`config.mk`:
```
export PLATFORM = asap7
export DESIGN_NAME = seq_stage_controller
export DESIGN_NICKNAME = d
export VERILOG_FILES = /design/src/rtl/seq_pkg.sv /design/src/rtl/seq_next_pc.sv /design/src/rtl/seq_stage_controller.sv
export SDC_FILE = /design/constraint.sdc
export NUM_CORES = 1
export LEC_CHECK = 0
export BUFFER_PORTS_ARGS = -buffer_cell BUFx4_ASAP7_75t_R
export CAP_MARGIN = 20
export CORE_ASPECT_RATIO = 1.75
export CORE_UTILIZATION = 52
export CORNER = TC
export DETAILED_ROUTE_END_ITERATION = 7
export PLACE_DENSITY = 0.82
export SYNTH_ARGS = -nofsm -noshare
export SYNTH_HDL_FRONTEND = slang
export SYNTH_SLANG_ARGS = --single-unit
```
`constraint.sdc`:
```
# times in ps, capacitances in fF
create_clock -name clk -period 320 [get_ports clk]
set_input_delay 64 -clock clk [delete_from_list [all_inputs] [get_ports clk]]
set_output_delay 64 -clock clk [all_outputs]
set_load 1 [all_outputs]
```
`src/rtl/seq_pkg.sv`:
```
// seq_pkg: shared icode, status and state constants for the SEQ stage controller
package seq_pkg;
    localparam logic [3:0] ICODE_HALT  = 4'h0;
    localparam logic [3:0] ICODE_NOP   = 4'h1;
    localparam logic [3:0] ICODE_CMOV  = 4'h2;
    localparam logic [3:0] ICODE_IRMOV = 4'h3;
    localparam logic [3:0] ICODE_RMMOV = 4'h4;
    localparam logic [3:0] ICODE_MRMOV = 4'h5;
    localparam logic [3:0] ICODE_OPQ   = 4'h6;
    localparam logic [3:0] ICODE_JXX   = 4'h7;
    localparam logic [3:0] ICODE_CALL  = 4'h8;
    localparam logic [3:0] ICODE_RET   = 4'h9;
    localparam logic [3:0] ICODE_PUSH  = 4'hA;
    localparam logic [3:0] ICODE_POP   = 4'hB;

    localparam logic [2:0] STAT_AOK = 3'd1;
    localparam logic [2:0] STAT_HLT = 3'd2;
    localparam logic [2:0] STAT_ADR = 3'd3;
    localparam logic [2:0] STAT_INS = 3'd4;

    typedef logic [2:0] state_t;
    localparam state_t S_IDLE      = 3'd0;
    localparam state_t S_FETCH     = 3'd1;
    localparam state_t S_DECODE    = 3'd2;
    localparam state_t S_EXECUTE   = 3'd3;
    localparam state_t S_MEMORY    = 3'd4;
    localparam state_t S_WRITEBACK = 3'd5;
    localparam state_t S_PCUPD     = 3'd6;
    localparam state_t S_HALTED    = 3'd7;

    function automatic logic is_mem_icode(input logic [3:0] icode);
        return icode inside {ICODE_RMMOV, ICODE_MRMOV, ICODE_CALL, ICODE_RET, ICODE_PUSH, ICODE_POP};
    endfunction
endpackage

```
`src/rtl/seq_next_pc.sv`:
```
// seq_next_pc: combinational next-PC select from fetch, execute and memory results
module seq_next_pc
    import seq_pkg::*;
(
    input  logic [3:0]  icode,
    input  logic        cnd,
    input  logic [63:0] valC,
    input  logic [63:0] valP,
    input  logic [63:0] valM,
    output logic [63:0] next_pc
);
    // taken jumps and calls go to valC, returns to the popped address, all else falls through
    always_comb begin
        next_pc = ((icode == ICODE_JXX && cnd) || icode == ICODE_CALL) ? valC :
                  (icode == ICODE_RET) ? valM : valP;
    end
endmodule

```
`src/rtl/seq_stage_controller.sv`:
```
// seq_stage_controller: SEQ stage sequencer owning PC and status; optional SEQ_PERF_COUNTERS_EN adds cycle/instr counters
module seq_stage_controller
    import seq_pkg::*;
#(
    parameter logic [63:0] PC_RESET    = 64'd0,
    parameter int          MEM_TIMEOUT = 8
) (
    input  logic        clk,
    input  logic        reset,
    input  logic        start,
    input  logic [3:0]  icode,
    input  logic [63:0] valC,
    input  logic [63:0] valP,
    input  logic [63:0] valM,
    input  logic        cnd,
    input  logic        hlt,
    input  logic        ins_address,
    input  logic        adr_address,
    input  logic        mem_ready,
    output logic [63:0] pc,
    output logic        fetch_en,
    output logic        decode_en,
    output logic        execute_en,
    output logic        memory_en,
    output logic        writeback_en,
    output logic [2:0]  stat,
    output logic        running
`ifdef SEQ_PERF_COUNTERS_EN
    ,
    output logic [63:0] cycle_count,
    output logic [63:0] instr_count
`endif
);
    state_t      state_q, state_d;
    logic [63:0] pc_q, pc_d;
    logic [2:0]  stat_q, stat_d;
    logic [7:0]  tmo_q, tmo_d;
    logic [63:0] valm_q, valm_d;
    logic [63:0] next_pc;

    seq_next_pc u_next_pc (
        .icode   (icode),
        .cnd     (cnd),
        .valC    (valC),
        .valP    (valP),
        .valM    (valm_q),
        .next_pc (next_pc)
    );

    // stage sequencing, error capture, memory timeout and PC update selection
    always_comb begin
        state_d = state_q;
        pc_d    = pc_q;
        stat_d  = stat_q;
        tmo_d   = tmo_q;
        valm_d  = valm_q;
        case (state_q)
            S_IDLE:      state_d = start ? S_FETCH : S_IDLE;
            S_FETCH:     state_d = S_DECODE;
            S_DECODE: begin
                stat_d  = adr_address ? STAT_ADR : ins_address ? STAT_INS : hlt ? STAT_HLT : stat_q;
                state_d = (adr_address || ins_address || hlt) ? S_HALTED : S_EXECUTE;
            end
            S_EXECUTE: begin
                state_d = S_MEMORY;
                tmo_d   = 8'd0;
            end
            S_MEMORY: begin
                if (!is_mem_icode(icode)) begin
                    state_d = S_WRITEBACK;
                end else if (mem_ready) begin
                    valm_d  = valM;
                    state_d = S_WRITEBACK;
                end else if (tmo_q == 8'(MEM_TIMEOUT - 1)) begin
                    stat_d  = STAT_ADR;
                    state_d = S_HALTED;
                end else begin
                    tmo_d = tmo_q + 8'd1;
                end
            end
            S_WRITEBACK: state_d = S_PCUPD;
            S_PCUPD: begin
                pc_d    = next_pc;
                state_d = S_FETCH;
            end
            default:     state_d = S_HALTED;
        endcase
    end

    // architectural state registers
    always_ff @(posedge clk) begin
        if (reset) begin
            state_q <= S_IDLE;
            pc_q    <= PC_RESET;
            stat_q  <= STAT_AOK;
            tmo_q   <= 8'd0;
            valm_q  <= 64'd0;
        end else begin
            state_q <= state_d;
            pc_q    <= pc_d;
            stat_q  <= stat_d;
            tmo_q   <= tmo_d;
            valm_q  <= valm_d;
        end
    end

    // one-hot stage enables decoded from the current state
    always_comb begin
        fetch_en     = state_q == S_FETCH;
        decode_en    = state_q == S_DECODE && !(adr_address || ins_address || hlt);
        execute_en   = state_q == S_EXECUTE;
        memory_en    = state_q == S_MEMORY;
        writeback_en = state_q == S_WRITEBACK;
        running      = state_q != S_IDLE && state_q != S_HALTED;
        pc           = pc_q;
        stat         = stat_q;
    end

`ifdef SEQ_PERF_COUNTERS_EN
    logic [63:0] cyc_q, cyc_d, ins_q, ins_d;

    // saturating counters; both stop naturally once the machine is halted
    always_comb begin
        cyc_d = (running && ~&cyc_q) ? cyc_q + 64'd1 : cyc_q;
        ins_d = (state_q == S_PCUPD && ~&ins_q) ? ins_q + 64'd1 : ins_q;
    end

    // counter registers
    always_ff @(posedge clk) begin
        if (reset) begin
            cyc_q <= 64'd0;
            ins_q <= 64'd0;
        end else begin
            cyc_q <= cyc_d;
            ins_q <= ins_d;
        end
    end

    assign cycle_count = cyc_q;
    assign instr_count = ins_q;
`endif
endmodule
```
==> flow_summary.toml, run 1 <==
[route]
finalWirelength_mm = 2.53
drt-pass1-iter-count = 4
wl_per_cell_um = 2.12
drtAntennaViolNets = 0
routed_via_density = 6.96
drc = 0
first_iter_violations = 119
vias = 8288

[power_and_ir_drop]
p_leak_nw = 145
power_density_nw_per_um2 = 10000
peakVddDrop_mv = 6.85
finalPower_w = 0.00142

[sta]
fin_hold_ws_ps = 9.77
fin_crit_sh_pct = 97.6
slew_headroom_pct = 66.3
min_period_ps = 312
clock.fmax_mhz = 3200
fin_skew_ps = 4.71
hold_violations = 0
finalSetupViolCount = 0
rsz0062_at_grt = "true"
finalMaxSlewViolations = 0
worstMarginPinSlew_ps = 108

[placement]
dp_cells = 1148
dpl-instance-area_um2 = 134
dpl.hpwl_mm = 1.92
gp_congestion = 0.563
portBuffers = 276

[floorplanning]
initial_utilization_pct = 53.0
coreArea_um2 = 200
ios = 277
fp.dieArea_um2 = 267
die_w_um = 12.8
die_h_um = 20.9
rows = 69

[setup_path]
path_cells = "BUFx6f -> OR3x1 -> OA21x2 -> BUFx4f"
cp_slowest_stage_delay_ps = 71
cpMaxStageDelayCell = "DFFHQNx2"
cp_top_family = "flip-flops"
cp_num_buf_inv = 2
arrival_ps = 248
crit_fanout = 5
path_class = "flop to output pin"
crit_path_start_kind = "flop"
critPathRequiredTime_ps = 256
endpoint_kind = "output pin"

[cells_and_area]
fin_cells = 1191
fillers = 1044
syn_to_final_growth_pct = 34.1
drive_above_1_share_pct = 48.3
nNetsFinal = 1244
design_area_um2 = 142
antenna_cells = 0

[cts]
clock_sinks = 142
htree_num_levels = 4
root_buffer = "BUFx4"
cts_max_path_buffers = 2
clk_pin_slew_ps = 16
numCtsBuffers = 17
clk_latency_ps = 85
cts_tree = "done"

[yosys]
synth_cell_types = 33
synth_compound_area_share_pct = 34.6
synth_cells = 776
ys_ff_latch = 142
seq_area_frac_synth_pct = 39.0
synth_comb_area_leader = "compound AO/OA/AOI/OAI gates"
ys.flop_type = "DFFHQNx1"
synthAdderAreaFrac_pct = 0
postSynthAreaPerCell_um2 = 0.137
async_flop_share_pct = 0
synthesis.nets = 980
synth_xor_xnor_area_share_pct = 0
synth-simple-area-share_pct = 15.4
synthesis.area_um2 = 106
yosysWarnings = 1

[run]
max-cap-violations = 0

[grt]
first_global_vias = 7992
grt_max_degree = 76
grt_pass1_wl_mm = 3.84
grt-ovfl-total = 0
grt_usage_pct = 11.3

[worst_hold_path]
min_path_type = "primary input to flop"

[outcome]
status = "complete, no violations"
[repair_timing]
action / CTS / global route
endpoints found under the setup margin: 3 / 3
hold endpoints to repair: 0 / 1
setup buffers: 5 / 5
pin swaps: 2 / 1
gates cloned: 0 / 0
hold buffers: 0 / 1
gates resized for setup: 6 / 2
[layout make-up]
type                    instances  area, µm²  share of cell area (%)
multi-input cells             474       53.1                    37.3
flip-flops and latches        142       41.4                    29.1
repair buffers                316       33.1                    23.3
clock buffers                  30       6.46                    4.54
well taps                     138       4.02                    2.83
inverters                      89       4.01                    2.82
clock inverters                 2      0.146                   0.103
[report_power, final]
part,internal [W],switching [W]
logic,0.000134,0.0000935
registers,0.000553,0.0000103
clock network,0.000422,0.000209
total,0.00111,0.000313
[worst reg2reg max path, delay by kind of cell, from the launching register on]
kind | cells | stage delay, ps
AO/OA/AOI/OAI | 2 | 74
buffers and inverters | 2 | 66
flip-flops | 1 | 71
AND/OR/NAND/NOR | 2 | 81
[placed cells by master, fill, tap and decap left out, types with 4 or more instances in the layout]
| cell type | Yosys | layout |
|---|---|---|
| AOI211x1 | 4 | 4 |
| INVx1 | 86 | 85 |
| INVx3 | 2 | 4 |
| NAND2x1 | 133 | 132 |
| OR3x1 | 10 | 9 |
| OR4x1 | 5 | 5 |
| AND3x1 | 9 | 9 |
| BUFx24 | 0 | 4 |
| BUFx3 | 17 | 21 |
| OA31x2 | 5 | 5 |
| BUFx4 | 0 | 275 |
| OAI22x1 | 64 | 64 |
| NOR2x1 | 8 | 8 |
| DFFHQNx1 | 142 | 141 |
| OAI21x1 | 65 | 65 |
| AO21x1 | 7 | 6 |
| BUFx4f | 2 | 5 |
| BUFx10 | 0 | 24 |
| AND4x1 | 9 | 9 |
| OA211x2 | 136 | 136 |
| BUFx6f | 12 | 16 |
[Yosys cell counts, types with 3 or more instances]
cell type	n	area (µm²)
AO21x1	7	0.612
AOI211x1	4	0.700
NAND2x1	133	11.6
BUFx2	33	2.41
OR3x1	10	0.875
OA211x2	136	15.9
AOI21x1	3	0.350
OAI21x1	65	7.58
DFFHQNx1	142	41.4
OA31x2	5	1.09
NOR2x1	8	0.700
OR4x1	5	0.510
BUFx12f	7	1.84
AND3x1	9	0.787
INVx1	86	3.76
AND4x1	9	0.919
BUFx6f	12	1.75
BUFx3	17	1.49
OAI22x1	64	9.33
[stage by stage]
stage | setup WS [ps] | util [%] | TNS [ps]
floorplan | 66.3 | - | 0
global placement | 12.9 | 67.2 | 0
global route | -1.69 | 71.0 | -1.71
CTS | 0.662 | 70.8 | 0
finish | 7.75 | 71.0 | 0
detailed placement | 13.6 | 67.2 | 0
[path summary, 6_finish.rpt]
path / from / end / slack [ps] / depth (start not counted)
worst max-delay path: state_q[2] / running / 8 / 4
worst min-delay path: valC[59] / pc[59] / 10 / 3
worst max register to register: state_q[2] / valm_q[39] / 13 / 6
worst min register to register: pc[14] / pc[14] / 52 / 1
[cells by family (layout without fill, tap and decap cells)]
logic type	count (synthesis)	in the layout
AO/OA/AOI/OAI	292	292
AND/OR/NAND/NOR	182	182
buffers and inverters	160	437
flip-flops	142	142
[state kept, by name (all words and copies together), names as in the netlist]
| name | flops |
|---|---|
| valm_q | 64 |
| tmo_q | 8 |
| state_q | 3 |
| pc | 64 |
| stat | 3 |
[per-layer routing]
layer  part of all wire, %  wire length (µm)  global-route usage, %
M2                      31               777                   20.4
M7                       0                 0                      0
M5                      11               271                   7.50
M6                       0                 0                      0
M4                      11               276                   5.21
M3                      48              1200                   22.6
No activity file was read; power rests on OpenSTA's default activity.
==> inputs of run 2 (changes only) <==
Settings changed: BUFFER_PORTS_ARGS -buffer_cell BUFx4_ASAP7_75t_R to not set, CORE_UTILIZATION 52 to 60, DONT_BUFFER_PORTS set to 1, PLACE_DENSITY 0.82 to 0.78.
Clock period 320 ps to 351 ps, I/O delays scaled along.
==> flow_summary.toml, run 2 (synthesis results as in run 1) <==
[cells_and_area]
drive_above_1_share_pct = 38.8
nNetsFinal = 1081
final_common_cell = "DFFHQNx1"
design_area_um2 = 119
antenna_cells = 0
fin_cells = 1017
final_cell_mix = "DFFHQNx1 (139), BUFx2 (137), OA211x2 (136)"
fillers = 790
syn_to_final_growth_pct = 12.5

[setup_path]
critPathRequiredTime_ps = 281
crit_path_start_kind = "flop"
arrival_ps = 265
r2r_slack_ps = 52
path_class = "flop to output pin"
cpMaxStageDelayCell = "DFFHQNx2"
cp_top_family = "flip-flops"
crit_fanout = 14
cp_slowest_stage_delay_ps = 75
cp_num_buf_inv = 2
path_cells = "INVx3 -> OR3x2 -> INVx2"
endpoint_kind = "output pin"

[cts]
clk_pin_slew_ps = 15
numCtsBuffers = 17
cts_max_path_buffers = 2
root_buffer = "BUFx4"
htree_num_levels = 4
cts_tree = "done"
clock_sinks = 142
clk_latency_ps = 86

[floorplanning]
die_w_um = 12.1
fp.dieArea_um2 = 236
coreArea_um2 = 173
initial_utilization_pct = 61.5
die_h_um = 19.6
ios = 277
rows = 64

[grt]
grt_pass1_wl_mm = 3.70
grt-ovfl-total = 0
first_global_vias = 7500
grt_usage_pct = 12.2
grt_max_degree = 76

[power_and_ir_drop]
p_leak_nw = 105
p_sw_share_pct = 24.0
power_density_nw_per_um2 = 9250
seqPwrFrac_pct = 46.7
pwr-share-clk_pct = 40.2
finalPower_w = 0.00110
intPower_w = 0.000839
p_comb_share_pct = 13.1
peakVddDrop_mv = 4.76
p_sw_w = 0.000265

[sta]
hold_violations = 0
rsz0062_at_grt = "false"
finalSetupViolCount = 0
finalMaxSlewViolations = 0
min_period_ps = 336
tns_ps = 0
fin_hold_ws_ps = 6.22
worstMarginPinSlew_ps = 185
fin_crit_sh_pct = 95.6
fin_skew_ps = 6.67
slew_headroom_pct = 42.3
clock.fmax_mhz = 2980

[route]
drtAntennaViolNets = 0
routed_via_density = 7.58
wl_per_cell_um = 2.35
drt-pass1-iter-count = 4
vias = 7710
drc = 0
first_iter_violations = 205
finalWirelength_mm = 2.39

[placement]
dpl.hpwl_mm = 1.74
portBuffers = 0
dp_cells = 853
dpl-instance-area_um2 = 105
gp_congestion = 0.576

[outcome]
status = "complete, no violations"

[run]
max-cap-violations = 0

[worst_hold_path]
min_path_type = "primary input to flop"
-- run 2: cell type report --
type,instances,area [µm²],area share [%]
flip-flops and latches,142,41.5,34.7
clock inverters,3,0.248,0.208
multi-input cells,474,53.0,44.4
repair buffers,153,12.3,10.3
clock buffers,28,4.65,3.90
well taps,128,3.73,3.13
inverters,89,3.98,3.33
-- run 2: power by group through the flow --
stage / Sequential [W] / Clock (W) / Combinational, W
3_3_place_gp: 0.000530 / 0 / 0.000113
2_1_floorplan: 0.000526 / 0 / 0.000117
3_5_place_dp: 0.000531 / 0 / 0.000114
6_report: 0.000516 / 0.000444 / 0.000144
5_1_grt: 0.000516 / 0.000461 / 0.000151
4_1_cts: 0.000516 / 0.000448 / 0.000144
-- run 2: per-layer routing --
layer	wire length [µm]	vias to the layer above	share of wire (%)	track usage [%]
M7	0	-	0	0
M6	0	0	0	0
M5	259	0	11	8.26
M4	272	213	11	4.82
M3	1130	579	47	23.6
M2	726	3976	30	23.2
M1	-	2942	-	-
-- run 2: final timing paths --
path                    from    endpoint  cells after the start
setup / recovery  state_q[0]   memory_en                      3
hold / removal         start  state_q[0]                      2
setup reg to reg  state_q[0]  valm_q[56]                      6
hold reg to reg       pc[34]      pc[34]                      1
-- run 2: worst reg2reg max path: stages (launching register included) --
cell and delay (ps):
DFFHQNx2 75, INVx3 20, OR4x1 36, AO21x2 33, BUFx3 51, NAND2x1 40
OA211x2 30
-- run 2: repair_timing --
item,4_1_cts,5_1_grt
resized for setup,0,3
hold endpoints to repair,129,3
hold buffers,130,3
endpoints found under the setup margin,0,2
setup buffers,0,0
-- run 2: through the flow --
| stage | setup WS [ps] | util, % |
|---|---|---|
| 3_3_place_gp | 55.1 | 60.7 |
| 5_1_grt | 3.69 | 69.2 |
| 3_5_place_dp | 47.9 | 60.7 |
| 6_report | 15.5 | 69.2 |
| 2_1_floorplan | 91.1 | - |
| 4_1_cts | 1.36 | 69.0 |
==> inputs of run 3 (changes only) <==
Settings changed: SYNTH_HIERARCHICAL set to 1, SYNTH_MINIMUM_KEEP_SIZE set to 0.
==> flow_summary.toml, run 3 <==
[outcome]
status = "complete, no violations"

[placement]
pre_cts_slack_ps = 52.7
gp_congestion = 0.589
dpl.hpwl_mm = 1.97
dpl-instance-area_um2 = 117
portBuffers = 0

[yosys]
synth_cells = 1003
synthesis.area_um2 = 121
synth_compound_area_share_pct = 36.2
yosysMostFrequentCell = "AO21x1"
ys.flop_type = "DFFHQNx1"
seq_area_frac_synth_pct = 34.3
synthTopCellsByArea = "DFFHQNx1 (34%), OA211x2 (13%), AO21x1 (11%)"
synth-simple-area-share_pct = 14.8
synth_xor_xnor_area_share_pct = 0
synthesis.nets = 1207
synthAdderAreaFrac_pct = 0
synth_top_area_share_pct = 34.3
yosys.area.top_type = "DFFHQNx1"
synth_cell_types = 37
synthTopCellsByCount = "AO21x1 (155), INVx1 (148), DFFHQNx1 (142)"
postSynthAreaPerCell_um2 = 0.120
ys_ff_latch = 142
synth_comb_area_leader = "compound AO/OA/AOI/OAI gates"
yosysWarnings = 33
async_flop_share_pct = 0

[route]
wl_m4_um = 350
wl_m3_mm = 1.37
m2_length_um = 873
routed_via_density = 7.98
finalWirelength_mm = 2.84
drtAntennaViolNets = 0
drc = 0
first_iter_violations = 174
wl_per_cell_um = 2.46
vias = 9210
drt-pass1-iter-count = 4

[floorplanning]
initial_utilization_pct = 60.7
rows = 69
coreArea_um2 = 199
fp.dieArea_um2 = 264
ios = 277
die_h_um = 20.8
die_w_um = 12.7

[setup_path]
arrival_ps = 265
startpoint = "state_q[2]"
r2r_slack_ps = 68
critPathRequiredTime_ps = 281
crit_path_start_kind = "flop"
worstReg2RegStart = "state_q[0]"
path_class = "flop to output pin"
endpoint_kind = "output pin"
r2r_cells = 6
crit_fanout = 13

[sta]
setup_ws_ps = 15.8
rsz0062_at_grt = "false"
clock.fmax_mhz = 2980
fin_skew_ps = 5.60
fin_crit_sh_pct = 95.5
slew_headroom_pct = 57.5
min_period_ps = 335
finalSetupViolCount = 0
worstMarginPinSlew_ps = 136
tns_ps = 0
hold_violations = 0
finalMaxSlewViolations = 0

[cells_and_area]
antenna_cells = 0
final_util_pct = 63.8
final_cell_mix = "AO21x1 (155), INVx1 (146), DFFHQNx1 (141)"
drive_above_1_share_pct = 38.7
syn_to_final_growth_pct = 5.20
design_area_um2 = 127
nNetsFinal = 1209
final_common_cell = "AO21x1"

[cts]
cts_max_path_buffers = 2
clock_sinks = 142
clk_pin_slew_ps = 16
cts_tree = "done"
numCtsBuffers = 17
root_buffer = "BUFx4"
htree_num_levels = 4
clk_latency_ps = 86

[grt]
grt_max_degree = 72
grt-ovfl-total = 0
grt_pass1_wl_mm = 4.35
first_global_vias = 8672
grt_usage_pct = 12.7

[power_and_ir_drop]
p_leak_nw = 126
peakVddDrop_mv = 8.18
power_density_nw_per_um2 = 9420

[worst_hold_path]
min_path_type = "primary input to flop"
min_path_cells = 2
hp-start = "reset"

[run]
max-cap-violations = 0
-- run 3: final cells by class --
class | instances | area, µm²
multi-input combinational | 599 | 61.7
tap | 138 | 4.02
fill | 1090 | 72.1
inverter | 153 | 6.82
clock buffer | 23 | 4.88
timing repair buffer | 92 | 7.76
sequential | 142 | 41.4
clock inverter | 7 | 0.539
-- run 3: repair_timing --
item                                    4_1_cts  5_1_grt
hold endpoints to repair                     72        1
pin swaps                                     0        1
hold buffers                                 67        1
setup buffers                                 0        2
endpoints found under the setup margin        1        1
gates resized for setup                       2        0
-- run 3: critical path: stages, from the launching register on --
cell	delay (ps)
DFFHQNx1	63
BUFx3	27
OR3x2	57
INVx3	29
-- run 3: path summary, 6_finish.rpt --
kind,to
worst min-delay path,tmo_q[5]
worst max register to register,valm_q[26]
worst min register to register,tmo_q[7]
worst max-delay path,memory_en
-- run 3: power breakdown --
group	total, W	internal [W]	switching [W]
combinational	0.000184	0.0000892	0.0000943
sequential	0.000522	0.000513	0.00000897
clock	0.000491	0.000298	0.000193
-- run 3: stage by stage --
stage,total power (W),hold slack (ps),std cells
finish,0.00120,12.7,1154
global route,0.00122,8.54,1154
CTS,0.00120,0.0254,1151
detailed placement,0.000705,66.7,1054
global placement,0.000704,66.9,1054
floorplan,0.000709,70.0,1003
-- run 3: metal layers --
| metal | track usage [%] | share of wire (%) |
|---|---|---|
| M2 | 23.6 | 31 |
| M3 | 25.8 | 48 |
| M4 | 6.07 | 12 |
| M5 | 6.99 | 8.9 |
| M6 | 0 | 0 |
| M7 | 0 | 0 |
-- run 3: cells by family after synthesis --
family | after synthesis
compound gates | 422
buf+inv | 262
flops | 142
simple gates | 177
